--- src/rtl/board_io_wrapper_if.sv ---
// Board-side bus: raw button pins and LED pins toward the wrapper, clean
// button levels/pulses and LED controls between the wrapper and main logic.
interface board_io_wrapper_if #(
  parameter int unsigned NUM_BUTTONS = 2,
  parameter int unsigned NUM_LEDS    = 3,
  parameter int unsigned PWM_WIDTH   = 8
);
  logic [NUM_BUTTONS-1:0]        push_button_n;
  logic [NUM_BUTTONS-1:0]        push_button;
  logic [NUM_BUTTONS-1:0]        push_button_press;
  logic [NUM_BUTTONS-1:0]        push_button_release;
  logic [NUM_LEDS-1:0]           led;
  logic [NUM_LEDS*PWM_WIDTH-1:0] led_duty;
  logic [NUM_LEDS-1:0]           led_n;

  // Drives the wrapper: board pins plus main-logic LED controls.
  modport master (
    output push_button_n,
    output led,
    output led_duty,
    input  push_button,
    input  push_button_press,
    input  push_button_release,
    input  led_n
  );

  // The wrapper itself.
  modport slave (
    input  push_button_n,
    input  led,
    input  led_duty,
    output push_button,
    output push_button_press,
    output push_button_release,
    output led_n
  );
endinterface

--- src/rtl/board_io_wrapper.sv ---
// Board I/O wrapper: synchronises and debounces active-low push buttons into
// clean levels with press/release pulses, and drives active-low LEDs with
// per-channel PWM whose duty is shadowed at period boundaries.
module board_io_wrapper #(
  parameter int unsigned NUM_BUTTONS     = 2,
  parameter int unsigned NUM_LEDS        = 3,
  parameter int unsigned DEBOUNCE_CYCLES = 50000,
  parameter int unsigned DEBOUNCE_WIDTH  = 16,
  parameter int unsigned PWM_WIDTH       = 8
) (
  input  logic                clock,
  input  logic                reset_n,
  board_io_wrapper_if.slave   bus
);

  localparam logic [DEBOUNCE_WIDTH-1:0] DbLast = DEBOUNCE_WIDTH'(DEBOUNCE_CYCLES - 1);

  // ---------------------------------------------------------------------------
  // Button synchroniser: flops hold the raw active-low level, so reset is 1.
  // ---------------------------------------------------------------------------
  logic [NUM_BUTTONS-1:0] sync1_q, sync2_q;
  logic [NUM_BUTTONS-1:0] btn_sync;
  logic [NUM_BUTTONS-1:0] stable;
  logic [NUM_BUTTONS-1:0] stable_dly_q;

  // Two-stage synchroniser, straight flop-to-flop.
  always_ff @(posedge clock or negedge reset_n) begin
    if (!reset_n) begin
      sync1_q <= '1;
      sync2_q <= '1;
    end else begin
      sync1_q <= bus.push_button_n;
      sync2_q <= sync1_q;
    end
  end

  assign btn_sync = ~sync2_q;

  // ---------------------------------------------------------------------------
  // Per-button debounce: a new level must hold DEBOUNCE_CYCLES samples in a row.
  // ---------------------------------------------------------------------------
  for (genvar b = 0; b < NUM_BUTTONS; b++) begin : g_btn
    logic [DEBOUNCE_WIDTH-1:0] cnt_q, cnt_d;
    logic                      stable_q, stable_d;

    // Any sample that agrees with the stable level discards accumulated credit.
    always_comb begin
      cnt_d    = cnt_q;
      stable_d = stable_q;
      if (btn_sync[b] == stable_q) begin
        cnt_d = '0;
      end else if (cnt_q == DbLast) begin
        stable_d = btn_sync[b];
        cnt_d    = '0;
      end else begin
        cnt_d = cnt_q + DEBOUNCE_WIDTH'(1);
      end
    end

    // Debounce state registers.
    always_ff @(posedge clock or negedge reset_n) begin
      if (!reset_n) begin
        cnt_q    <= '0;
        stable_q <= 1'b0;
      end else begin
        cnt_q    <= cnt_d;
        stable_q <= stable_d;
      end
    end

    assign stable[b] = stable_q;
  end

  // Delayed copy of the stable levels for edge detection.
  always_ff @(posedge clock or negedge reset_n) begin
    if (!reset_n) begin
      stable_dly_q <= '0;
    end else begin
      stable_dly_q <= stable;
    end
  end

  assign bus.push_button         = stable;
  assign bus.push_button_press   = stable & ~stable_dly_q;
  assign bus.push_button_release = ~stable & stable_dly_q;

  // ---------------------------------------------------------------------------
  // PWM: free-running counter, duties shadowed on the last count of a period.
  // ---------------------------------------------------------------------------
  logic [PWM_WIDTH-1:0]          pwm_q;
  logic [NUM_LEDS*PWM_WIDTH-1:0] duty_q;
  logic [NUM_LEDS-1:0]           led_on;
  logic [NUM_LEDS-1:0]           led_n_q;
  logic                          period_end;

  assign period_end = (pwm_q == {PWM_WIDTH{1'b1}});

  // Counter wraps naturally; shadow duties load so they apply from count 0.
  always_ff @(posedge clock or negedge reset_n) begin
    if (!reset_n) begin
      pwm_q  <= '0;
      duty_q <= '0;
    end else begin
      pwm_q <= pwm_q + PWM_WIDTH'(1);
      if (period_end) begin
        duty_q <= bus.led_duty;
      end
    end
  end

  // All-ones duty means always on; otherwise on while the count is below duty.
  always_comb begin
    led_on = '0;
    for (int i = 0; i < NUM_LEDS; i++) begin
      led_on[i] = bus.led[i] &
                  ((duty_q[i*PWM_WIDTH +: PWM_WIDTH] == {PWM_WIDTH{1'b1}}) |
                   (pwm_q < duty_q[i*PWM_WIDTH +: PWM_WIDTH]));
    end
  end

  // Registered active-low LED pins; reset leaves every LED dark.
  always_ff @(posedge clock or negedge reset_n) begin
    if (!reset_n) begin
      led_n_q <= '1;
    end else begin
      led_n_q <= ~led_on;
    end
  end

  assign bus.led_n = led_n_q;

endmodule

--- src/flat_wrapper.sv ---
// flat-port wrapper written by rule: the top's interface ports become plain ports
module board_io_wrapper_flat 
#(
  parameter int unsigned NUM_BUTTONS     = 2,
  parameter int unsigned NUM_LEDS        = 3,
  parameter int unsigned DEBOUNCE_CYCLES = 50000,
  parameter int unsigned DEBOUNCE_WIDTH  = 16,
  parameter int unsigned PWM_WIDTH       = 8
)
  (clock, reset_n, bus_push_button_n, bus_led, bus_led_duty, bus_push_button, bus_push_button_press, bus_push_button_release, bus_led_n);
  board_io_wrapper_if #(.NUM_BUTTONS(NUM_BUTTONS), .NUM_LEDS(NUM_LEDS), .PWM_WIDTH(PWM_WIDTH)) bus_i ();
  input  logic clock;
  input  logic reset_n;
  input wire logic [$bits(bus_i.push_button_n)-1:0] bus_push_button_n;
  input wire logic [$bits(bus_i.led)-1:0] bus_led;
  input wire logic [$bits(bus_i.led_duty)-1:0] bus_led_duty;
  output wire logic [$bits(bus_i.push_button)-1:0] bus_push_button;
  output wire logic [$bits(bus_i.push_button_press)-1:0] bus_push_button_press;
  output wire logic [$bits(bus_i.push_button_release)-1:0] bus_push_button_release;
  output wire logic [$bits(bus_i.led_n)-1:0] bus_led_n;
  assign bus_i.push_button_n = bus_push_button_n;
  assign bus_i.led = bus_led;
  assign bus_i.led_duty = bus_led_duty;
  assign bus_push_button = bus_i.push_button;
  assign bus_push_button_press = bus_i.push_button_press;
  assign bus_push_button_release = bus_i.push_button_release;
  assign bus_led_n = bus_i.led_n;
  board_io_wrapper #(.NUM_BUTTONS(NUM_BUTTONS), .NUM_LEDS(NUM_LEDS), .DEBOUNCE_CYCLES(DEBOUNCE_CYCLES), .DEBOUNCE_WIDTH(DEBOUNCE_WIDTH), .PWM_WIDTH(PWM_WIDTH)) u_core (.clock(clock), .reset_n(reset_n), .bus(bus_i));
endmodule
--- config.mk ---
export PLATFORM = ihp-sg13g2
export DESIGN_NAME = board_io_wrapper_flat
export DESIGN_NICKNAME = d
export VERILOG_FILES = /design/src/rtl/board_io_wrapper_if.sv /design/src/rtl/board_io_wrapper.sv /design/src/flat_wrapper.sv
export SDC_FILE = /design/constraint.sdc
export NUM_CORES = 1
export LEC_CHECK = 0
export BUFFER_PORTS_ARGS = -buffer_cell sg13g2_buf_2
export CAP_MARGIN = 10
export CELL_PAD_IN_SITES_DETAIL_PLACEMENT = 1
export CELL_PAD_IN_SITES_GLOBAL_PLACEMENT = 1
export CORE_AREA = 35 35 194 181
export DETAILED_ROUTE_END_ITERATION = 7
export DIE_AREA = 0 0 229 216
export PLACE_DENSITY_LB_ADDON = 0.1
export SLEW_MARGIN = 20
export SYNTH_ARGS = -nofsm -noshare
export SYNTH_HDL_FRONTEND = slang
export SYNTH_SLANG_ARGS = --single-unit
--- constraint.sdc ---
create_clock -name clock -period 3.05 [get_ports clock]
set_clock_uncertainty 0.1 [all_clocks]
set_input_delay 0.1525 -clock clock [delete_from_list [all_inputs] [get_ports clock]]
set_output_delay 0.1525 -clock clock [all_outputs]
set_load 0.01 [all_outputs]
==> results of run 1 <==
[worst max-delay path: stages, from the launching register on]
cell and delay [ns]:
dfrbpq_1 0.26, and4_1 0.24, nand3_1 0.14, or2_1 0.16, nor2_2 0.15, buf_1 0.25, buf_1 0.25, mux2_1 0.20
[power by group]
part / switching, W / total (W) / internal (W)
registers: 0.00000482 / 0.00134 / 0.00133
clock network: 0.000331 / 0.00112 / 0.000788
logic: 0.0000261 / 0.0000631 / 0.0000370
total: 0.000362 / 0.00252 / 0.00216
[final timing paths]
check	startpoint	end	slack [ns]	cells past startpoint
setup / recovery	u_core.pwm_q[3]	u_core.duty_q[10]	1.17	7
hold / removal	u_core.sync1_q[0]	u_core.sync2_q[0]	0.09	0
setup reg to reg	u_core.pwm_q[3]	u_core.duty_q[10]	1.17	7
hold reg to reg	u_core.sync1_q[0]	u_core.sync2_q[0]	0.09	0
max in group asynchronous	reset_n	u_core.g_btn[1].cnt_q[2]	1.70	5
min in group asynchronous	reset_n	u_core.duty_q[17]	0.35	2
[metrics by stage]
step                area, sq um  instances  setup slack, ns  power [W]  utilization
floorplan                  6465        339            1.691   0.001359            -
global placement           6819        387            1.197   0.001392       0.3069
detailed placement         6819        387            1.128   0.001392       0.3069
CTS                        8085        439            1.116   0.002554       0.3638
global route               8085        439            1.024   0.002598       0.3638
finish                     8085        439            1.167   0.002522       0.3638
[placed cells by master, fill, tap and decap left out, types with 4 or more instances in the layout]
cell,n
a221oi_1,6
nor2_1,39
o21ai_1,14
buf_1,18
buf_2,39
nand4_1,11
buf_16,16
inv_1,29
xor2_1,21
nor4_1,5
dfrbpq_1,75
dlygate4sd3_1,30
nand2_1,20
xnor2_1,18
nor3_1,12
nor2b_1,16
a21oi_1,6
mux2_1,26
nand3_1,12
nand2b_1,14
and4_1,4
[cells by family (layout without fill, tap and decap cells)]
group | count (synthesis) | after routing | share of synthesized area
buffers and inverters | 33 | 133 | 0.04042
XOR/XNOR | 39 | 39 | 0.08757
AO/OA/AOI/OAI | 29 | 29 | 0.04686
AND/OR/NAND/NOR | 137 | 137 | 0.1838
multiplexers | 26 | 26 | 0.07297
flip-flops | 75 | 75 | 0.5683
[metal layers]
layer	routed length [um]	vias to the layer above	track usage
Metal5	0	-	0
Metal4	6	0	0
Metal3	5576	4	0.05904
Metal2	6460	1153	0.07839
Metal1	-	1406	-
[cell type report]
class                      instances  area [sq um]  area share
clock buffer                      17         749.3     0.09268
sequential                        75          3674      0.4544
inverter                          24         130.6     0.01616
clock inverter                     5         27.22    0.003366
multi-input combinational        231          2529      0.3128
timing repair buffer              87         974.3      0.1205
[registers in the layout, indices dropped and copies added, names as in the netlist]
register,flops
u_core.g_btn.cnt_q,32
u_core.pwm_q,8
u_core.g_btn.stable_q,2
u_core.stable_dly_q,2
u_core.bus.led_n,3
u_core.sync2_q,2
u_core.duty_q,24
u_core.sync1_q,2
==> impl_metrics.json, run 1 <==
{
  "status": "finished, violations left",
  "failed_checks": "fanout limit",
  "synthTopCellsByCount": "dfrbpq_1 (75), nor2_1 (39), mux2_1 (26)",
  "clk_path_buf_depth": 2,
  "insertedDiodeCount": 0,
  "first_pass_iters": 4,
  "yosysTopAreaCell": "dfrbpq_1",
  "ys_seq_elements": 75,
  "fin_crit_sh": 0.6175,
  "grt_pass1_wl_um": 19300,
  "max_slew.worst_pin.slew_ns": 0.3774,
  "syn-instance-count": 339,
  "tns_ns": 0,
  "crit_type": "reg2reg",
  "rsz0062_at_grt": "false",
  "drv_fanout": 1,
  "fill_cells": 1495,
  "grt_pass1_vias": 2958,
  "grt-ovfl-total": 0,
  "yosysTopAreaCellShare": 0.5683,
  "fmax_mhz": 531.0,
  "synth.avg_cell_area_sq_um": 19.07,
  "p_per_area_nw_per_um2": 312.0,
  "drtIter0Drc": 80,
  "core_area_sq_um": 22220,
  "slew_violations": 0,
  "cts_max_level": 4,
  "wl_per_cell_um": 27.43,
  "synth_area_sq_um": 6465,
  "critPathArrivalTime_ns": 1.95,
  "final_hold_viol_count": 0,
  "cts_root_buf": "buf_8",
  "drc": 0,
  "ctsHoldBuffers": 30,
  "min_path_type": "reg2reg",
  "die_w_um": 229,
  "finalNetCount": 467,
  "synth_cell_types": 24,
  "numCtsBuffers": 17,
  "antenna_found_initial": 0,
  "grt_max_degree": 17,
  "io_pins": 40,
  "startpoint_type": "register",
  "max_slew_margin": 0.8495,
  "holdWs_ns": 0.09083,
  "synth_warnings": 1,
  "yosysMostFrequentCell": "dfrbpq_1",
  "port_buffers": 39,
  "die_y_um": 216,
  "gp_congestion": 0.5011,
  "postCtsSetupRepairBufs": 0,
  "period_needed_ns": 1.883,
  "grt_util_all_layers": 0.03397,
  "clkSinkCount": 75,
  "leakage_nw": 904.6,
  "syn_to_final_growth_pct": 25.06,
  "yosysSeqAreaShare": 0.5683,
  "clk_pin_slew_ns": 0.03,
  "clock_latency_ns": 0.29,
  "crit_required_ns": 3.12,
  "layout-drive-gt1-share": 0.1298,
  "nWellTaps": 0,
  "ant_nets": 0,
  "cts.repair.resized": 0,
  "dieArea_sq_um": 49460,
  "vdd.ir_drop.worst_mv": 6.231,
  "cp_max_fo": 8,
  "std_cell_rows": 37,
  "via_per_inst": 5.838,
  "synthTopCellsByArea": "dfrbpq_1 (57%), mux2_1 (7.3%), xor2_1 (4.7%)",
  "drv_cap": 0,
  "initial_utilization": 0.2909,
  "wirelength_um": 12040,
  "vias": 2563,
  "cts_tree": "built",
  "hpwl_um": 9315,
  "end_kind": "register",
  "yosys_most_used_dff": "dfrbpq_1",
  "synth_nets": 370,
  "setup_viol_count_final": 0
}
No activity file was read; power rests on OpenSTA's default activity.
==> run 2: changes to the inputs <==
Clock period 3.05 ns to 1.7 ns, I/O delays scaled along.
==> impl_metrics.json, run 2 (synthesis gave the netlist of run 1 again) <==
{
  "final_hold_viol_count": 0,
  "critPathArrivalTime_ns": 1.60,
  "io_pins": 40,
  "top_regs": "u_core.g_btn.cnt_q x32, u_core.duty_q x24, u_core.pwm_q x8",
  "max_slew_margin": 0.8682,
  "period_needed_ns": 1.530,
  "gr-usage-metal4": 0,
  "end_kind": "register",
  "power.internal_w": 0.003876,
  "crit_type": "reg2reg",
  "grt_pass1_vias": 2923,
  "cts.repair.resized": 0,
  "tns_ns": 0,
  "fill_cells": 1507,
  "comb_power_share": 0.026,
  "layout-drive-gt1-share": 0.1336,
  "slowest_delay_ns": 0.25,
  "crit_required_ns": 1.77,
  "cts_root_buf": "buf_8",
  "layout_common_cells": "dfrbpq_1 (75), buf_2 (40), nor2_1 (39), dlygate4sd3_1 (30), inv_1 (29)",
  "instances_no_fill": 449,
  "timing.rr.start": "u_core.pwm_q[2]",
  "wirelength_um": 12290,
  "grt-busiest-layer": "Metal2",
  "largest_reg_flops": 32,
  "grt_util_all_layers": 0.03410,
  "fmax_mhz": 653.6,
  "drv_fanout": 1,
  "mostFrequentLayoutCell": "dfrbpq_1",
  "status": "finished, violations left",
  "grt-ovfl-total": 0,
  "hold_start": "u_core.sync1_q[1]",
  "antenna_found_initial": 0,
  "port_buffers": 39,
  "setup_viol_count_final": 0,
  "core_area_sq_um": 22220,
  "regMostFlops": "u_core.g_btn.cnt_q",
  "wl_per_cell_um": 27.38,
  "fin_crit_sh": 0.8999,
  "clock_latency_ns": 0.29,
  "failed_checks": "fanout limit",
  "min_path_type": "reg2reg",
  "max_slew.worst_pin.slew_ns": 0.3305,
  "p_sw_w": 0.0006460,
  "die_y_um": 216,
  "worstPathCellList": "and4_1 > nand3_1 > or2_1 > nor2_2 > buf_1 > mux2_1",
  "ctsHoldBuffers": 30,
  "die_w_um": 229,
  "leakage_nw": 896.1,
  "rrSetupSlack_ns": 0.17,
  "dp_cells": 397,
  "drc": 0,
  "startpoint_type": "register",
  "finalNetCount": 477,
  "grt_max_degree": 17,
  "seqPwrFrac": 0.531,
  "postCtsSetupRepairBufs": 0,
  "clkPwrFrac": 0.443,
  "vdd.ir_drop.worst_mv": 3.729,
  "swShare": 0.1428,
  "dieArea_sq_um": 49460,
  "initial_utilization": 0.2909,
  "numCtsBuffers": 17,
  "crit_start": "u_core.pwm_q[2]",
  "slew_violations": 0,
  "r2r-end": "u_core.duty_q[15]",
  "r2r_cells": 6,
  "metal2_usage": 0.08086,
  "slowest_stage": "dfrbpq_1",
  "via_per_inst": 5.715,
  "std_cell_rows": 37,
  "cts_tree": "built",
  "first_pass_iters": 4,
  "holdWs_ns": 0.09227,
  "clk_path_buf_depth": 2,
  "cp_max_fo": 8,
  "drtIter0Drc": 115,
  "cts_max_level": 4,
  "grt_pass1_wl_um": 19310,
  "insertedDiodeCount": 0,
  "p_per_area_nw_per_um2": 552.7,
  "clkSinkCount": 75,
  "rsz0062_at_grt": "false",
  "vias": 2566,
  "grt_util_metal3": 0.05750,
  "cp-endpoint": "u_core.duty_q[15]",
  "ant_nets": 0,
  "nWellTaps": 0,
  "hpwl_um": 9616,
  "gp_congestion": 0.4985,
  "clk_pin_slew_ns": 0.03,
  "drv_cap": 0,
  "syn_to_final_growth_pct": 26.58
}
[run 2: per-layer routing]
metal	vias to the layer above	wire [um]
Metal1	1426	-
Metal2	1134	6767
Metal3	6	5510
Metal4	0	17
Metal5	-	0
[run 2: cell type report]
| class | instances | area [sq um] | area share |
|---|---|---|---|
| inverter | 24 | 130.6 | 0.01596 |
| multi-input combinational | 231 | 2529 | 0.3091 |
| timing repair buffer | 97 | 1072 | 0.1310 |
| clock inverter | 5 | 27.22 | 0.003326 |
| sequential | 75 | 3674 | 0.4490 |
| clock buffer | 17 | 749.3 | 0.09157 |
[run 2: power groups by stage]
| stage | Sequential [W] | Clock [W] | Combinational [W] |
|---|---|---|---|
| 2_1_floorplan | 0.00242 | 0 | 0.0000163 |
| 3_3_place_gp | 0.00242 | 0 | 0.0000770 |
| 3_5_place_dp | 0.00242 | 0 | 0.0000779 |
| 4_1_cts | 0.00240 | 0.00205 | 0.000121 |
| 5_1_grt | 0.00240 | 0.00212 | 0.000130 |
| 6_report | 0.00240 | 0.00200 | 0.000117 |
[run 2: metrics by stage]
step                worst slack [ns]  area, sq um  utilization  total power (W)
floorplan                     0.3410         6465            -         0.002439
global placement              0.1830         6916       0.3113         0.002499
detailed placement            0.1423         6916       0.3113         0.002501
CTS                           0.1396         8183       0.3683         0.004573
global route                 0.03317         8183       0.3683         0.004652
finish                        0.1701         8183       0.3683         0.004523
[run 2: worst min-delay path by stage]
stage                             end  slack [ns]  depth (start not counted)
global placement    u_core.sync2_q[1]        0.09                          0
CTS                 u_core.sync2_q[0]        0.09                          0
finish              u_core.sync2_q[1]        0.09                          0
global route        u_core.sync2_q[0]        0.09                          0
detailed placement  u_core.sync2_q[1]        0.09                          0
floorplan           u_core.sync1_q[0]        0.04                          1
[run 2: worst max-delay path, delay by kind of cell (launching register included)]
family	cells	cell delay, ns
multiplexers	1	0.21
AND/OR/NAND/NOR	4	0.61
flip-flops	1	0.25
buffers and inverters	1	0.24
==> run 3: changes to the inputs <==
Settings changed: CORE_AREA 35 35 194 181 to 35 35 166 156, DIE_AREA 0 0 229 216 to 0 0 201 191.
==> impl_metrics.json, run 3 (synthesis gave the netlist of run 1 again) <==
{
  "status": "finished, violations left",
  "failed_checks": "fanout limit",
  "finalNetCount": 471,
  "cts.repair.resized": 0,
  "grt-ovfl-total": 0,
  "grt_pass1_wl_um": 18550,
  "placed_area_sq_um": 6853,
  "critPathArrivalTime_ns": 1.68,
  "initial_utilization": 0.4226,
  "syn_to_final_growth_pct": 20.07,
  "port_buffers": 39,
  "holdWs_ns": 0.09846,
  "mostFrequentLayoutCell": "dfrbpq_1",
  "crit_required_ns": 1.81,
  "drv_cap": 0,
  "clk_path_buf_depth": 2,
  "fin_crit_sh": 0.9190,
  "r2r_cells": 6,
  "dieArea_sq_um": 38390,
  "cp_max_fo": 8,
  "slew_violations": 0,
  "via_per_inst": 5.894,
  "setup_viol_count_final": 0,
  "ant_nets": 0,
  "first_pass_iters": 4,
  "cts_tree": "built",
  "clk_pin_slew_ns": 0.03,
  "grt_pass1_vias": 2921,
  "period_needed_ns": 1.562,
  "layout_common_cells": "dfrbpq_1 (75), buf_2 (42), nor2_1 (39), dlygate4sd3_1 (30), inv_1 (29)",
  "postCtsSetupRepairBufs": 0,
  "hpwl_um": 8800,
  "max_slew_margin": 0.8346,
  "core_area_sq_um": 15300,
  "top_regs": "u_core.g_btn.cnt_q x32, u_core.duty_q x24, u_core.pwm_q x8",
  "crit_start": "u_core.pwm_q[2]",
  "instances_no_fill": 443,
  "end_kind": "register",
  "antenna_found_initial": 0,
  "p_per_area_nw_per_um2": 475.6,
  "hold_start": "u_core.sync1_q[0]",
  "numCtsBuffers": 17,
  "leakage_nw": 477.3,
  "grt_util_all_layers": 0.04262,
  "insertedDiodeCount": 0,
  "die_y_um": 191,
  "r2r-end": "u_core.duty_q[21]",
  "cts_root_buf": "buf_4",
  "wl_per_cell_um": 26.19,
  "largest_reg_flops": 32,
  "cts_max_level": 4,
  "wirelength_um": 11600,
  "max_slew.worst_pin.slew_ns": 0.4148,
  "io_pins": 40,
  "final_hold_viol_count": 0,
  "std_cell_rows": 31,
  "drtIter0Drc": 109,
  "min_path_type": "reg2reg",
  "startpoint_type": "register",
  "vias": 2611,
  "rrSetupSlack_ns": 0.14,
  "final_area_sq_um": 7762,
  "crit_type": "reg2reg",
  "layout-drive-gt1-share": 0.1354,
  "clock_latency_ns": 0.33,
  "rsz0062_at_grt": "false",
  "cp-endpoint": "u_core.duty_q[21]",
  "regMostFlops": "u_core.g_btn.cnt_q",
  "tns_ns": 0,
  "fin_ws_ns": 0.1378,
  "grt_max_degree": 17,
  "gp_congestion": 0.4976,
  "vdd.ir_drop.worst_mv": 2.929,
  "dp_cells": 391,
  "preCtsSetupSlack_ns": 0.1605,
  "timing.rr.start": "u_core.pwm_q[2]",
  "clkSinkCount": 75,
  "die_w_um": 201,
  "drc": 0,
  "fill_cells": 984,
  "drv_fanout": 1,
  "nWellTaps": 0,
  "fmax_mhz": 640.1
}
[run 3: routing by layer]
metal | up-vias | wire length [um] | global-route usage
Metal1 | 1409 | - | -
Metal2 | 1182 | 6392 | 0.1065
Metal3 | 20 | 5086 | 0.06773
Metal4 | 0 | 123 | 0
Metal5 | - | 0 | 0
[run 3: critical path, cell delays in order (launching register included)]
cell and delay [ns]:
dfrbpq_1 0.26, and4_1 0.23, nand3_1 0.15, or2_1 0.17
nor2_2 0.09, buf_1 0.23, mux2_1 0.21
[run 3: timing repair]
action / 4_1_cts / 5_1_grt
endpoints found under the setup margin: 0 / 0
hold buffers: 30 / 0
endpoints found under the hold margin: 33 / 0
[run 3: stage by stage]
step,power (W),utilization
CTS,0.003723,0.5074
detailed placement,0.002497,0.4479
floorplan,0.002439,-
global route,0.003794,0.5074
global placement,0.002495,0.4479
finish,0.003692,0.5074
[run 3: worst min-delay path by stage]
stage	to	cells past startpoint
finish	u_core.sync2_q[0]	0
global route	u_core.sync2_q[0]	0
CTS	u_core.sync2_q[0]	0
detailed placement	u_core.sync2_q[0]	0
global placement	u_core.sync2_q[1]	0
floorplan	u_core.sync1_q[0]	1
[run 3: final cells by class]
cell class              instances  area (sq um)  area share
clock buffers                  17         391.9     0.05049
flip-flops and latches         75          3674      0.4734
multi-input cells             231          2529      0.3259
clock inverters                 5         27.22    0.003506
inverters                      24         130.6     0.01683
repair buffers                 91          1009      0.1300
[run 3: power breakdown]
| group | switching (W) | internal [W] | total, W |
|---|---|---|---|
| clock network | 0.000461 | 0.000717 | 0.00118 |
| registers | 0.00000904 | 0.00239 | 0.00240 |
| logic | 0.0000463 | 0.0000676 | 0.000114 |
| total | 0.000516 | 0.00317 | 0.00369 |
